[src/rtl/tl_pkg.sv]
// Shared types and default constants for the traffic-light timing/request stage.
package tl_pkg;

    // Pedestrian request FSM states
    typedef enum logic [1:0] {
        IDLE    = 2'd0,
        PENDING = 2'd1,
        LOCKOUT = 2'd2
    } tl_req_state_e;

    localparam int unsigned PHASE_W          = 4;
    localparam int unsigned CLK_DIV_DEF      = 50000000;
    localparam int unsigned DEB_CYCLES_DEF   = 20;
    localparam int unsigned LOCKOUT_SECS_DEF = 5;
    localparam int unsigned COUNT_MOD_DEF    = 10;

    // Counter width able to hold 0..n-1, never narrower than one bit
    function automatic int unsigned cnt_w(input int unsigned n);
        return (n <= 1) ? 1 : $clog2(n);
    endfunction

endpackage

[src/rtl/tl_debounce.sv]
// Two-flop synchronizer plus stable-count debouncer for the pedestrian button.
// btn_db follows the synchronized level only after DEB_CYCLES consecutive
// samples disagree with the current debounced level.
module tl_debounce
    import tl_pkg::*;
#(
    parameter int unsigned DEB_CYCLES = DEB_CYCLES_DEF
) (
    input  logic clk,
    input  logic rst,
    input  logic btn,
    output logic btn_db
);

    localparam int unsigned DEB_W = cnt_w(DEB_CYCLES);

    logic             sync_q1;
    logic             sync_q2;
    logic [DEB_W-1:0] deb_cnt;

    // Bring the asynchronous button into the clk domain
    always_ff @(posedge clk) begin
        if (rst) begin
            sync_q1 <= 1'b0;
            sync_q2 <= 1'b0;
        end else begin
            sync_q1 <= btn;
            sync_q2 <= sync_q1;
        end
    end

    // Count consecutive disagreeing samples; accept the new level on the last one
    always_ff @(posedge clk) begin
        if (rst) begin
            deb_cnt <= '0;
            btn_db  <= 1'b0;
        end else if (sync_q2 == btn_db) begin
            deb_cnt <= '0;
        end else if (deb_cnt == DEB_W'(DEB_CYCLES - 1)) begin
            deb_cnt <= '0;
            btn_db  <= sync_q2;
        end else begin
            deb_cnt <= deb_cnt + DEB_W'(1);
        end
    end

endmodule

[src/rtl/tl_tick_ped_req.sv]
// Timing and pedestrian-request stage for the three-way traffic light.
// Produces a one-cycle seconds tick, a wrapping phase count, and a held
// pedestrian request that clears on controller acknowledge followed by a
// lockout of LOCKOUT_SECS ticks.
// Optional feature: define TL_PED_CHIRP_EN to add the ped_chirp output,
// which toggles once per second while a request is pending.
module tl_tick_ped_req
    import tl_pkg::*;
#(
    parameter int unsigned CLK_DIV      = CLK_DIV_DEF,
    parameter int unsigned DEB_CYCLES   = DEB_CYCLES_DEF,
    parameter int unsigned LOCKOUT_SECS = LOCKOUT_SECS_DEF,
    parameter int unsigned COUNT_MOD    = COUNT_MOD_DEF
) (
    input  logic               clk,
    input  logic               rst,
    input  logic               ped_btn,
    input  logic               ped_ack,
    output logic               sec_tick,
    output logic [PHASE_W-1:0] phase_cnt,
    output logic               ped_req,
    output logic               ped_busy,
    output logic               btn_db
`ifdef TL_PED_CHIRP_EN
    ,
    output logic               ped_chirp
`endif
);

    localparam int unsigned DIV_W  = cnt_w(CLK_DIV);
    localparam int unsigned LOCK_W = cnt_w(LOCKOUT_SECS + 1);

    logic [DIV_W-1:0]  div_cnt;
    logic              div_wrap_c;
    logic              btn_db_q;
    logic              press_c;
    tl_req_state_e     state;
    tl_req_state_e     state_d;
    logic [LOCK_W-1:0] lock_cnt;
    logic [LOCK_W-1:0] lock_cnt_d;

    // Debounced button level
    tl_debounce #(
        .DEB_CYCLES (DEB_CYCLES)
    ) u_debounce (
        .clk    (clk),
        .rst    (rst),
        .btn    (ped_btn),
        .btn_db (btn_db)
    );

    assign div_wrap_c = (div_cnt == DIV_W'(CLK_DIV - 1));

    // Prescaler: sec_tick is high the cycle after the divider reaches its top
    always_ff @(posedge clk) begin
        if (rst) begin
            div_cnt  <= '0;
            sec_tick <= 1'b0;
        end else begin
            div_cnt  <= div_wrap_c ? '0 : div_cnt + DIV_W'(1);
            sec_tick <= div_wrap_c;
        end
    end

    // Phase count advances together with sec_tick and wraps at COUNT_MOD
    always_ff @(posedge clk) begin
        if (rst) begin
            phase_cnt <= '0;
        end else if (div_wrap_c) begin
            if (phase_cnt == PHASE_W'(COUNT_MOD - 1)) begin
                phase_cnt <= '0;
            end else begin
                phase_cnt <= phase_cnt + PHASE_W'(1);
            end
        end
    end

    // Delayed debounced level for rising-edge detection
    always_ff @(posedge clk) begin
        if (rst) begin
            btn_db_q <= 1'b0;
        end else begin
            btn_db_q <= btn_db;
        end
    end

    assign press_c = btn_db & ~btn_db_q;

    // Request FSM next-state; ack outranks a coincident press in PENDING
    always_comb begin
        state_d    = state;
        lock_cnt_d = lock_cnt;
        case (state)
            IDLE: begin
                if (press_c) begin
                    state_d = PENDING;
                end
            end
            PENDING: begin
                if (ped_ack) begin
                    state_d    = LOCKOUT;
                    lock_cnt_d = LOCK_W'(LOCKOUT_SECS);
                end
            end
            LOCKOUT: begin
                if (sec_tick) begin
                    if (lock_cnt == LOCK_W'(1)) begin
                        state_d    = IDLE;
                        lock_cnt_d = '0;
                    end else begin
                        lock_cnt_d = lock_cnt - LOCK_W'(1);
                    end
                end
            end
            default: begin
                state_d    = IDLE;
                lock_cnt_d = '0;
            end
        endcase
    end

    // Request FSM state register with registered status decode
    always_ff @(posedge clk) begin
        if (rst) begin
            state    <= IDLE;
            lock_cnt <= '0;
            ped_req  <= 1'b0;
            ped_busy <= 1'b0;
        end else begin
            state    <= state_d;
            lock_cnt <= lock_cnt_d;
            ped_req  <= (state_d == PENDING);
            ped_busy <= (state_d == LOCKOUT);
        end
    end

`ifdef TL_PED_CHIRP_EN
    logic chirp_d;

    // Chirp toggles per tick while pending and drops as soon as PENDING is left
    always_comb begin
        chirp_d = 1'b0;
        if (state_d == PENDING) begin
            chirp_d = ped_chirp;
            if ((state == PENDING) && sec_tick) begin
                chirp_d = ~ped_chirp;
            end
        end
    end

    // Chirp output register
    always_ff @(posedge clk) begin
        if (rst) begin
            ped_chirp <= 1'b0;
        end else begin
            ped_chirp <= chirp_d;
        end
    end
`endif

endmodule
[config.mk]
export PLATFORM = ihp-sg13g2
export DESIGN_NAME = tl_tick_ped_req
export DESIGN_NICKNAME = d
export VERILOG_FILES = /design/src/rtl/tl_pkg.sv /design/src/rtl/tl_debounce.sv /design/src/rtl/tl_tick_ped_req.sv
export SDC_FILE = /design/constraint.sdc
export NUM_CORES = 1
export LEC_CHECK = 0
export ABC_AREA = 1
export BUFFER_PORTS_ARGS = -buffer_cell sg13g2_buf_2
export CAP_MARGIN = 20
export CORE_ASPECT_RATIO = 0.75
export CORE_MARGIN = 18
export CORE_UTILIZATION = 55
export CTS_CLUSTER_SIZE = 5
export DETAILED_ROUTE_END_ITERATION = 10
export GPL_ROUTABILITY_DRIVEN = 0
export PLACE_DENSITY = 0.76
export RECOVER_POWER = 50
export SLEW_MARGIN = 40
export SYNTH_ARGS = -nofsm -noshare
export SYNTH_HDL_FRONTEND = slang
export SYNTH_SLANG_ARGS = --single-unit
export TNS_END_PERCENT = 50
[constraint.sdc]
create_clock -name clk -period 1.8 [get_ports clk]
set_input_delay 0.27 -clock clk [delete_from_list [all_inputs] [get_ports clk]]
set_output_delay 0.27 -clock clk [all_outputs]
set_load 0.01 [all_outputs]
==> summary.txt, run 1 <==
Worst-case vdd ir drop - 2.77 mV
CTS Root Cell - buf_4
Slew Viols, Final - 0
Static leakage - 141 nW
Yosys top cell area share - 0.582
Worst-path clk slew - 40 ps
CTS tree - built
Worst skew pair latency - 220 ps
Sink Count - 45
Vias per cell - 5.05
Synthesized area per cell - 16.1 µm²
DRT Pass-1 Iters - 4
Total power - 0.00182 W
Hold crit path type - in -> reg
Synthesized area - 3790 µm²
Main synth FF type - dfrbpq_1
Total track usage - 0.0562
Die Wd - 132 µm
Post-synthesis cell type count - 25
Hpwl dp - 3.98 mm
Routed vias - 1596
Min Tclk post-route - 1680 ps
Slew headroom - 0.893
Max Fclk - 0.594 GHz
Synth area leader - dfrbpq_1
Antenna Cells - 0
Worst-case reg-to-reg path depth - 10
Reg2Reg Setup Slack - 120 ps
Mapped Cells - 236
Share of layout cells above drive strength 1 - 0.0728
DRT Wirelength - 5.22 mm
Drt drc - 0
Synth top area cells - dfrbpq_1 (58%), nor2_1 (7.1%), nor3_1 (6.2%)
Buffers on Ports - 11
Max-fanout violation count - 0
MaxCap Viol Count - 0
Die area - 14200 µm²
Rows - 18
PD cells - 409 nW/µm²
Wire length on Metal3 - 2.43 mm
Ys Warns - 1
Reg-to-reg critical path endpoint - div_cnt[25]
Drt wl/cell - 16.5 µm
Initial core utilization - 0.583
I/O Pins - 12
Iter 0 DRT Violations - 64
Worst Skew - 4.27 ps
Pin count of the biggest net entering global routing - 9
Status - finished clean
Critical Path Start - div_cnt[0]
Vias in the first global route - 1637
GR Overflow Total - 0
CP endpoint kind - register
Startpoint Class - register
Core Footprint - 6500 µm²
WP data required - 1910 ps
Tapcells - 0
Final hold violations - 0
Final total negative setup slack - 0 ps
Crit path DAT - 1790 ps
Metal2 wire length - 2.78 mm
Setup violations, final - 0
Worst-case clock buffer depth - 2
CTS Hold Buffers Added - 0
First-pass GRT wire length - 8.86 mm
Die height - 108 µm
Crit Path Class - reg -> reg
Synth-to-layout area growth - 17.5%
Num CTS Buffers - 9
R2R Path Start - div_cnt[0]
Final worst path period share - 0.935
Crit Path Max Fanout - 4
Final antenna-violating net count - 0
Initial antenna violation count - 0
Routed Metal4 length - 14 µm
Nets - 319
Slew at the pin closest to its max-slew limit - 268 ps
Register area share after synthesis - 0.582
Crit path capture - div_cnt[25]
H-Tree Depth - 3
#FFs+latches synth - 45
## worst min path at each step
stage | start | endpoint | slack (ps) | cells past startpoint
6_report | ped_btn | u_debounce.sync_q1 | 200 | 2
5_1_grt | ped_btn | u_debounce.sync_q1 | 180 | 2
4_1_cts | ped_btn | u_debounce.sync_q1 | 190 | 2
3_5_place_dp | u_debounce.sync_q1 | u_debounce.sync_q2 | 250 | 1
3_3_place_gp | u_debounce.sync_q1 | u_debounce.sync_q2 | 250 | 1
2_1_floorplan | u_debounce.deb_cnt[0] | u_debounce.deb_cnt[0] | 250 | 1
## placed cells by master (no fill, tap or decap), types with 2 or more instances in the layout
cell type / instances
nand2b_1: 4
buf_2: 4
dfrbpq_1: 43
xnor2_1: 2
buf_4: 9
nand4_1: 6
tiehi: 45
a221oi_1: 2
and3_1: 2
nor2_1: 37
a21oi_1: 10
nor3_1: 26
a21o_1: 2
and2_1: 2
nand3_1: 7
buf_1: 23
nand3b_1: 3
nor2b_1: 5
o21ai_1: 6
nand2_1: 24
dfrbpq_2: 2
inv_1: 40
nor3_2: 4
nor2b_2: 3
## cell families (layout without fill, tap and decap cells)
group,count (synthesis),in the layout,synth area share
other,1,45,0.00192
and+or+nand+nor,126,126,0.290
AOI/OAI and AO/OA,21,21,0.0555
DFF,45,45,0.582
buffers and inverters,40,76,0.0589
xor gates and xnor gates,3,3,0.0115
## metrics by stage
stage | setup WS (ps) | utilization | cell area, µm² | hold WS (ps) | instances
after global routing | -19.9 | 0.685 | 4450 | 179 | 316
final | 117 | 0.685 | 4450 | 196 | 316
after CTS | 50.8 | 0.673 | 4380 | 189 | 306
after detailed placement | 65.9 | 0.651 | 4230 | 252 | 294
after floorplan | 236 | - | 4110 | 246 | 280
after global placement | 152 | 0.651 | 4230 | 250 | 294
## report_power, final
group | total (W) | internal [W] | switching [W]
clock network | 0.000407 | 0.000189 | 0.000218
logic | 0.0000435 | 0.0000127 | 0.0000308
registers | 0.00137 | 0.00136 | 0.00000586
total | 0.00182 | 0.00156 | 0.000254
## layer usage
layer / vias up / GRT usage / share of wire
Metal5: - / 0 / 0
Metal4: 0 / 0 / 0.0027
Metal3: 6 / 0.0904 / 0.47
Metal2: 676 / 0.143 / 0.53
Metal1: 914 / - / -
## critical path, stage by stage, from the launching register on
cell,delay [ps]
dfrbpq_2,200
nand3_1,140
nor3_2,140
nand4_1,200
nor3_2,180
nand4_1,210
nor3_2,160
buf_1,100
nand3_1,90
nand2b_1,60
nor2b_2,100
## registers in the layout (all words and copies together), names as in the netlist
signal	count
u_debounce.sync_q1	1
btn_db_q	1
u_debounce.sync_q2	1
phase_cnt	4
u_debounce.btn_db	1
ped_busy	1
lock_cnt	3
sec_tick	1
state	1
u_debounce.deb_cnt	5
div_cnt	26
## timing repair
item,CTS,global route
setup buffers,0,10
setup endpoints to repair,0,12
gates resized for setup,0,6
## area by class of cell
class / count / area [µm²]
Inverter: 37 / 201
Clock buffer: 9 / 131
Multi-Input combinational cell: 150 / 1360
Timing Repair Buffer: 27 / 203
Sequential cell: 45 / 2210
Tie cell: 45 / 327
Clock inverter: 3 / 16.3
Fill cell: 328 / 2050
## cell usage after synthesis, drive strengths merged (3+ instances only)
| master | n |
|---|---|
| nor2 | 37 |
| nand2b | 4 |
| nor3 | 30 |
| a21oi | 10 |
| buf | 3 |
| o21ai | 6 |
| nand4 | 6 |
| nor2b | 8 |
| nand2 | 25 |
| inv | 37 |
| nand3b | 3 |
| nand3 | 7 |
| dfrbpq | 45 |
No activity file was read; power rests on OpenSTA's default activity.
==> run 2, diff against run 1 <==
--- a/config.mk
+++ b/config.mk
@@ -10,11 +10,12 @@
 export CAP_MARGIN = 20
 export CORE_ASPECT_RATIO = 0.75
 export CORE_MARGIN = 18
-export CORE_UTILIZATION = 55
+export CORE_UTILIZATION = 50
 export CTS_CLUSTER_SIZE = 5
 export DETAILED_ROUTE_END_ITERATION = 10
 export GPL_ROUTABILITY_DRIVEN = 0
-export PLACE_DENSITY = 0.76
+export GPL_TIMING_DRIVEN = 0
+export PLACE_DENSITY = 0.7
 export RECOVER_POWER = 50
 export SLEW_MARGIN = 40
 export SYNTH_ARGS = -nofsm -noshare
==> summary.txt, run 2 (synthesis gave the netlist of run 1 again) <==
Rows - 19 (was 18)
Hpwl dp - 3.94 mm (was 3.98 mm)
Setup violations, final - 0 (unchanged)
Worst-case clock buffer depth - 2 (unchanged)
Slew at the pin closest to its max-slew limit - 242 ps (was 268 ps)
Final worst path period share - 0.935 (about the same)
CTS tree - built (unchanged)
Slowest stage delay, CP - 200 ps (was 210 ps)
Die area - 15200 µm² (was 14200 µm²)
CTS Hold Buffers Added - 0 (unchanged)
Most common cell after layout, fill and taps aside - tiehi (unchanged)
Static leakage - 183 nW (was 141 nW)
Worst-path clk slew - 50 ps (was 40 ps)
PD cells - 407 nW/µm² (was 409 nW/µm²)
Hold crit path type - in -> reg (unchanged)
Final Hold Slack - 194 ps (was 196 ps)
Core Footprint - 7170 µm² (was 6500 µm²)
Crit Path Max Fanout - 8 (was 4)
Final antenna-violating net count - 0 (unchanged)
Die height - 111 µm (was 108 µm)
CP endpoint kind - register (unchanged)
Min Tclk post-route - 1680 ps (about the same)
Vias in the first global route - 1662 (was 1637)
CP max stage cell - dfrbpq_2 (was nand4_1)
Worst skew pair latency - 230 ps (was 220 ps)
Critical path, cell by cell - nand3_1 -> nor3_2 -> nand4_1 -> nor3_2 -> nand4_1 -> nor3_2 -> buf_8 -> nand3_1 -> nand2b_1 -> nor2b_2 (was nand3_1 -> nor3_2 -> nand4_1 -> nor3_2 -> nand4_1 -> nor3_2 -> buf_1 -> nand3_1 -> nand2b_1 -> nor2b_2)
Pin count of the biggest net entering global routing - 9 (unchanged)
Slew Viols, Final - 0 (unchanged)
Antenna Cells - 0 (unchanged)
Total track usage - 0.0535 (was 0.0562)
Die Wd - 137 µm (was 132 µm)
Status - finished clean (unchanged)
CTS Root Cell - buf_4 (unchanged)
DRT Wirelength - 5.33 mm (was 5.22 mm)
Synth-to-layout area growth - 17.5% (about the same)
Commonest cells after routing, fill and taps aside - tiehi (45), dfrbpq_1 (43), inv_1 (39) (was tiehi (45), dfrbpq_1 (43), inv_1 (40))
First-pass GRT wire length - 8.96 mm (was 8.86 mm)
Area of the multi-input gates - 1360 µm² (about the same)
I/O Pins - 12 (unchanged)
Initial core utilization - 0.528 (was 0.583)
Max-fanout violation count - 0 (unchanged)
WP data required - 1910 ps (about the same)
MaxCap Viol Count - 0 (unchanged)
Max FFs per register - 26 (unchanged)
Drt drc - 0 (unchanged)
Num CTS Buffers - 9 (unchanged)
Crit path max-delay family - simple AND/OR/NAND/NOR gates (unchanged)
Fillers - 384 (was 328)
DRT Pass-1 Iters - 4 (unchanged)
Worst-case vdd ir drop - 5.60 mV (was 2.77 mV)
Tapcells - 0 (unchanged)
GR Overflow Total - 0 (unchanged)
Worst Skew - 4.78 ps (was 4.27 ps)
Crit path DAT - 1800 ps (was 1790 ps)
Iter 0 DRT Violations - 48 (was 64)
Initial antenna violation count - 0 (unchanged)
Total power - 0.00181 W (was 0.00182 W)
Nets - 317 (was 319)
Register with the most flip-flops - div_cnt (unchanged)
Crit path buf inv count - 1 (unchanged)
H-Tree Depth - 3 (unchanged)
Final hold violations - 0 (unchanged)
Max Fclk - 0.594 GHz (about the same)
Sink Count - 45 (unchanged)
Vias per cell - 5.17 (was 5.05)
Slew headroom - 0.903 (was 0.893)
Cell mode on critical path - nor3_2 (unchanged)
Crit Path Class - reg -> reg (unchanged)
Startpoint Class - register (unchanged)
Share of layout cells above drive strength 1 - 0.0828 (was 0.0728)
Drt wl/cell - 17.0 µm (was 16.5 µm)
Routed vias - 1622 (was 1596)
Sequential cell area - 2210 µm² (unchanged)
Buffers on Ports - 11 (unchanged)
Largest registers - div_cnt (26), u_debounce.deb_cnt (5), phase_cnt (4) (unchanged)
-- run 2: cell types whose count changed in the layout (fill, tap and decap cells not counted), sizes merged --
cell / previous run / this run
buf: 36 / 34
-- run 2: repair_timing --
action | in CTS | in global routing
gates resized for setup | 0 | 5
pin swaps | 2 | 6
setup endpoints to repair | 6 | 23
setup buffers | 1 | 7
-- run 2: worst paths after layout --
check	startpoint	endpoint	slack, ps	cells past startpoint
setup / recovery	div_cnt[1]	div_cnt[25]	120	10
hold reg to reg	u_debounce.sync_q1	u_debounce.sync_q2	260	1
setup reg to reg	div_cnt[1]	div_cnt[25]	120	10
hold / removal	ped_btn	u_debounce.sync_q1	190	2
-- run 2: power by group --
part	switching [W]	internal, W
logic	0.0000319	0.0000139
clock network	0.000210	0.000188
registers	0.00000533	0.00136
total	0.000247	0.00157
-- run 2: routing by layer --
metal | wire (µm) | vias up | GRT usage
Metal5 | 0 | - | 0
Metal4 | 87 | 0 | 0
Metal3 | 2460 | 18 | 0.0929
Metal2 | 2780 | 689 | 0.124
Metal1 | - | 915 | -
-- run 2: area by class of cell --
class | count | area share
sequential | 45 | 0.496
multi-input combinational | 150 | 0.305
tie | 45 | 0.0733
inverter | 37 | 0.0456
timing repair buffer | 22 | 0.0424
clock buffer | 9 | 0.0293
buffer | 3 | 0.00489
clock inverter | 3 | 0.00367
-- run 2: through the flow --
stage | instances | util | setup slack (ps) | TNS (ps) | area (µm²)
CTS | 307 | 0.611 | 2.30 | 0 | 4380
floorplan | 280 | - | 236 | 0 | 4110
global route | 314 | 0.621 | -32.1 | -82.5 | 4450
global placement | 291 | 0.587 | -55.0 | -81.1 | 4210
finish | 314 | 0.621 | 117 | 0 | 4450
detailed placement | 294 | 0.590 | -85.5 | -278 | 4230
==> run 3, diff against run 2 <==
==> constraint.sdc (replaced) <==
create_clock -name clk -period 2 [get_ports clk]
set_input_delay 0.3 -clock clk [delete_from_list [all_inputs] [get_ports clk]]
set_output_delay 0.3 -clock clk [all_outputs]
set_load 0.01 [all_outputs]
==> summary.txt, run 3 (synthesis gave the netlist of run 1 again) <==
Hpwl dp - 3.94 mm (unchanged)
Total track usage - 0.0534 (was 0.0535)
Max Fclk - 0.557 GHz (was 0.594 GHz)
Num CTS Buffers - 9 (unchanged)
DRT Pass-1 Iters - 4 (unchanged)
Final total negative setup slack - 0 ps (unchanged)
Slew headroom - 0.906 (was 0.903)
Vias in the first global route - 1660 (was 1662)
Initial antenna violation count - 0 (unchanged)
Routed vias - 1562 (was 1622)
Startpoint Class - register (unchanged)
Worst skew pair latency - 230 ps (about the same)
Nets - 312 (was 317)
Core Footprint - 7170 µm² (unchanged)
Iter 0 DRT Violations - 69 (was 48)
Slowest stage delay, CP - 230 ps (was 200 ps)
CTS Root Cell - buf_4 (unchanged)
Slew at the pin closest to its max-slew limit - 235 ps (was 242 ps)
H-Tree Depth - 3 (unchanged)
I/O Pins - 12 (unchanged)
Vias per cell - 5.06 (was 5.17)
Wire length on Metal3 - 2.39 mm (was 2.46 mm)
Drt wl/cell - 16.7 µm (was 17.0 µm)
Final hold violations - 0 (unchanged)
Worst Skew - 4.53 ps (was 4.78 ps)
Share of layout cells above drive strength 1 - 0.0583 (was 0.0828)
DRT Wirelength - 5.17 mm (was 5.33 mm)
Tapcells - 0 (unchanged)
Static leakage - 185 nW (was 183 nW)
Drt drc - 0 (unchanged)
Critical path, cell by cell - nand3_1 -> nor3_2 -> nand4_1 -> nor3_2 -> nand4_1 -> buf_4 -> nor3_2 -> buf_8 -> nand3_1 -> nand2b_1 -> nor2b_2 (was nand3_1 -> nor3_2 -> nand4_1 -> nor3_2 -> nand4_1 -> nor3_2 -> buf_8 -> nand3_1 -> nand2b_1 -> nor2b_2)
Worst-path clk slew - 40 ps (was 50 ps)
RSZ-0062 raised after global routing - false
Crit Path Class - reg -> reg (unchanged)
MaxCap Viol Count - 0 (unchanged)
Pin count of the biggest net entering global routing - 9 (unchanged)
First-pass GRT wire length - 8.94 mm (was 8.96 mm)
Status - finished clean (unchanged)
Final worst path period share - 0.897 (was 0.935)
Crit path buf inv count - 2 (was 1)
CP endpoint kind - register (unchanged)
Synth-to-layout area growth - 16.3% (was 17.5%)
Sink Count - 45 (unchanged)
Crit path DAT - 1910 ps (was 1800 ps)
WP data required - 2110 ps (was 1910 ps)
PD cells - 369 nW/µm² (was 407 nW/µm²)
CP max stage cell - nand4_1 (was dfrbpq_2)
Initial core utilization - 0.528 (unchanged)
Largest registers - div_cnt (26), u_debounce.deb_cnt (5), phase_cnt (4) (unchanged)
Cell total after placement - 294 (unchanged)
Cell mode on critical path - nor3_2 (unchanged)
Final Cell Area - 4410 µm² (was 4450 µm²)
Setup violations, final - 0 (unchanged)
Register with the most flip-flops - div_cnt (unchanged)
Max-fanout violation count - 0 (unchanged)
Fillers - 391 (was 384)
Antenna Cells - 0 (unchanged)
Slew Viols, Final - 0 (unchanged)
Final Util - 0.614 (was 0.621)
Hold crit path type - in -> reg (unchanged)
Worst-case vdd ir drop - 4.58 mV (was 5.60 mV)
Rows - 19 (unchanged)
CTS Hold Buffers Added - 0 (unchanged)
Metal2 wire length - 2.72 mm (was 2.78 mm)
Die Wd - 137 µm (unchanged)
Final antenna-violating net count - 0 (unchanged)
GR Overflow Total - 0 (unchanged)
Max FFs per register - 26 (unchanged)
Total power - 0.00163 W (was 0.00181 W)
Crit Path Max Fanout - 8 (unchanged)
Buffers on Ports - 11 (unchanged)
Die area - 15200 µm² (unchanged)
DP Area - 4230 µm² (unchanged)
Crit path max-delay family - simple AND/OR/NAND/NOR gates (unchanged)
Min Tclk post-route - 1790 ps (was 1680 ps)
Worst-case clock buffer depth - 2 (unchanged)
Final non-filler cell total - 309 (was 314)
Routed Metal4 length - 57 µm (was 87 µm)
Commonest cells after routing, fill and taps aside - dfrbpq_1 (45), tiehi (45), inv_1 (40) (was tiehi (45), dfrbpq_1 (43), inv_1 (39))
Die height - 111 µm (unchanged)
CTS tree - built (unchanged)
==> run 3: cell types whose count changed in the layout (fill, tap and decap cells not counted), sizes merged <==
cell,previous run,this run
buf,34,29
==> run 3: routing by layer <==
layer / share of wire / track usage / vias to the layer above
Metal2: 0.53 / 0.124 / 644
Metal5: 0 / 0 / -
Metal3: 0.46 / 0.0927 / 15
Metal4: 0.011 / 0 / 0
Metal1: - / - / 903
==> run 3: through the flow <==
stage | hold WS (ps) | setup WS, ps
final | 224 | 206
after global routing | 199 | 46.3
after CTS | 214 | 97.8
after detailed placement | 252 | 115
after global placement | 250 | 145
after floorplan | 246 | 436
==> run 3: final cells by class <==
cell class	count	area [µm²]	share of cell area
buffer	3	21.8	0.00494
clock buffer	9	131	0.0297
clock inverter	3	16.3	0.00371
inverter	37	201	0.0457
multi-input combinational	150	1350	0.307
sequential	45	2200	0.500
tie	45	327	0.0741
timing repair buffer	17	151	0.0342
==> run 3: final timing paths <==
check                                   startpoint                 end  slack, ps  cells after the start
worst max-delay path                    div_cnt[1]         div_cnt[25]        210                     11
worst min-delay path                       ped_btn  u_debounce.sync_q1        220                      2
worst max register to register          div_cnt[1]         div_cnt[25]        210                     11
worst min register to register  u_debounce.sync_q1  u_debounce.sync_q2        260                      1
==> run 3: what timing repair did <==
item / 4_1_cts / 5_1_grt
setup buffers: 0 / 3
gates resized for setup: 0 / 0
setup endpoints to repair: 0 / 6
==> run 3: report_power, final <==
group | internal (W) | total [W] | switching [W]
Sequential | 0.00123 | 0.00123 | 0.00000483
Clock | 0.000170 | 0.000357 | 0.000188
Combinational | 0.0000114 | 0.0000396 | 0.0000281
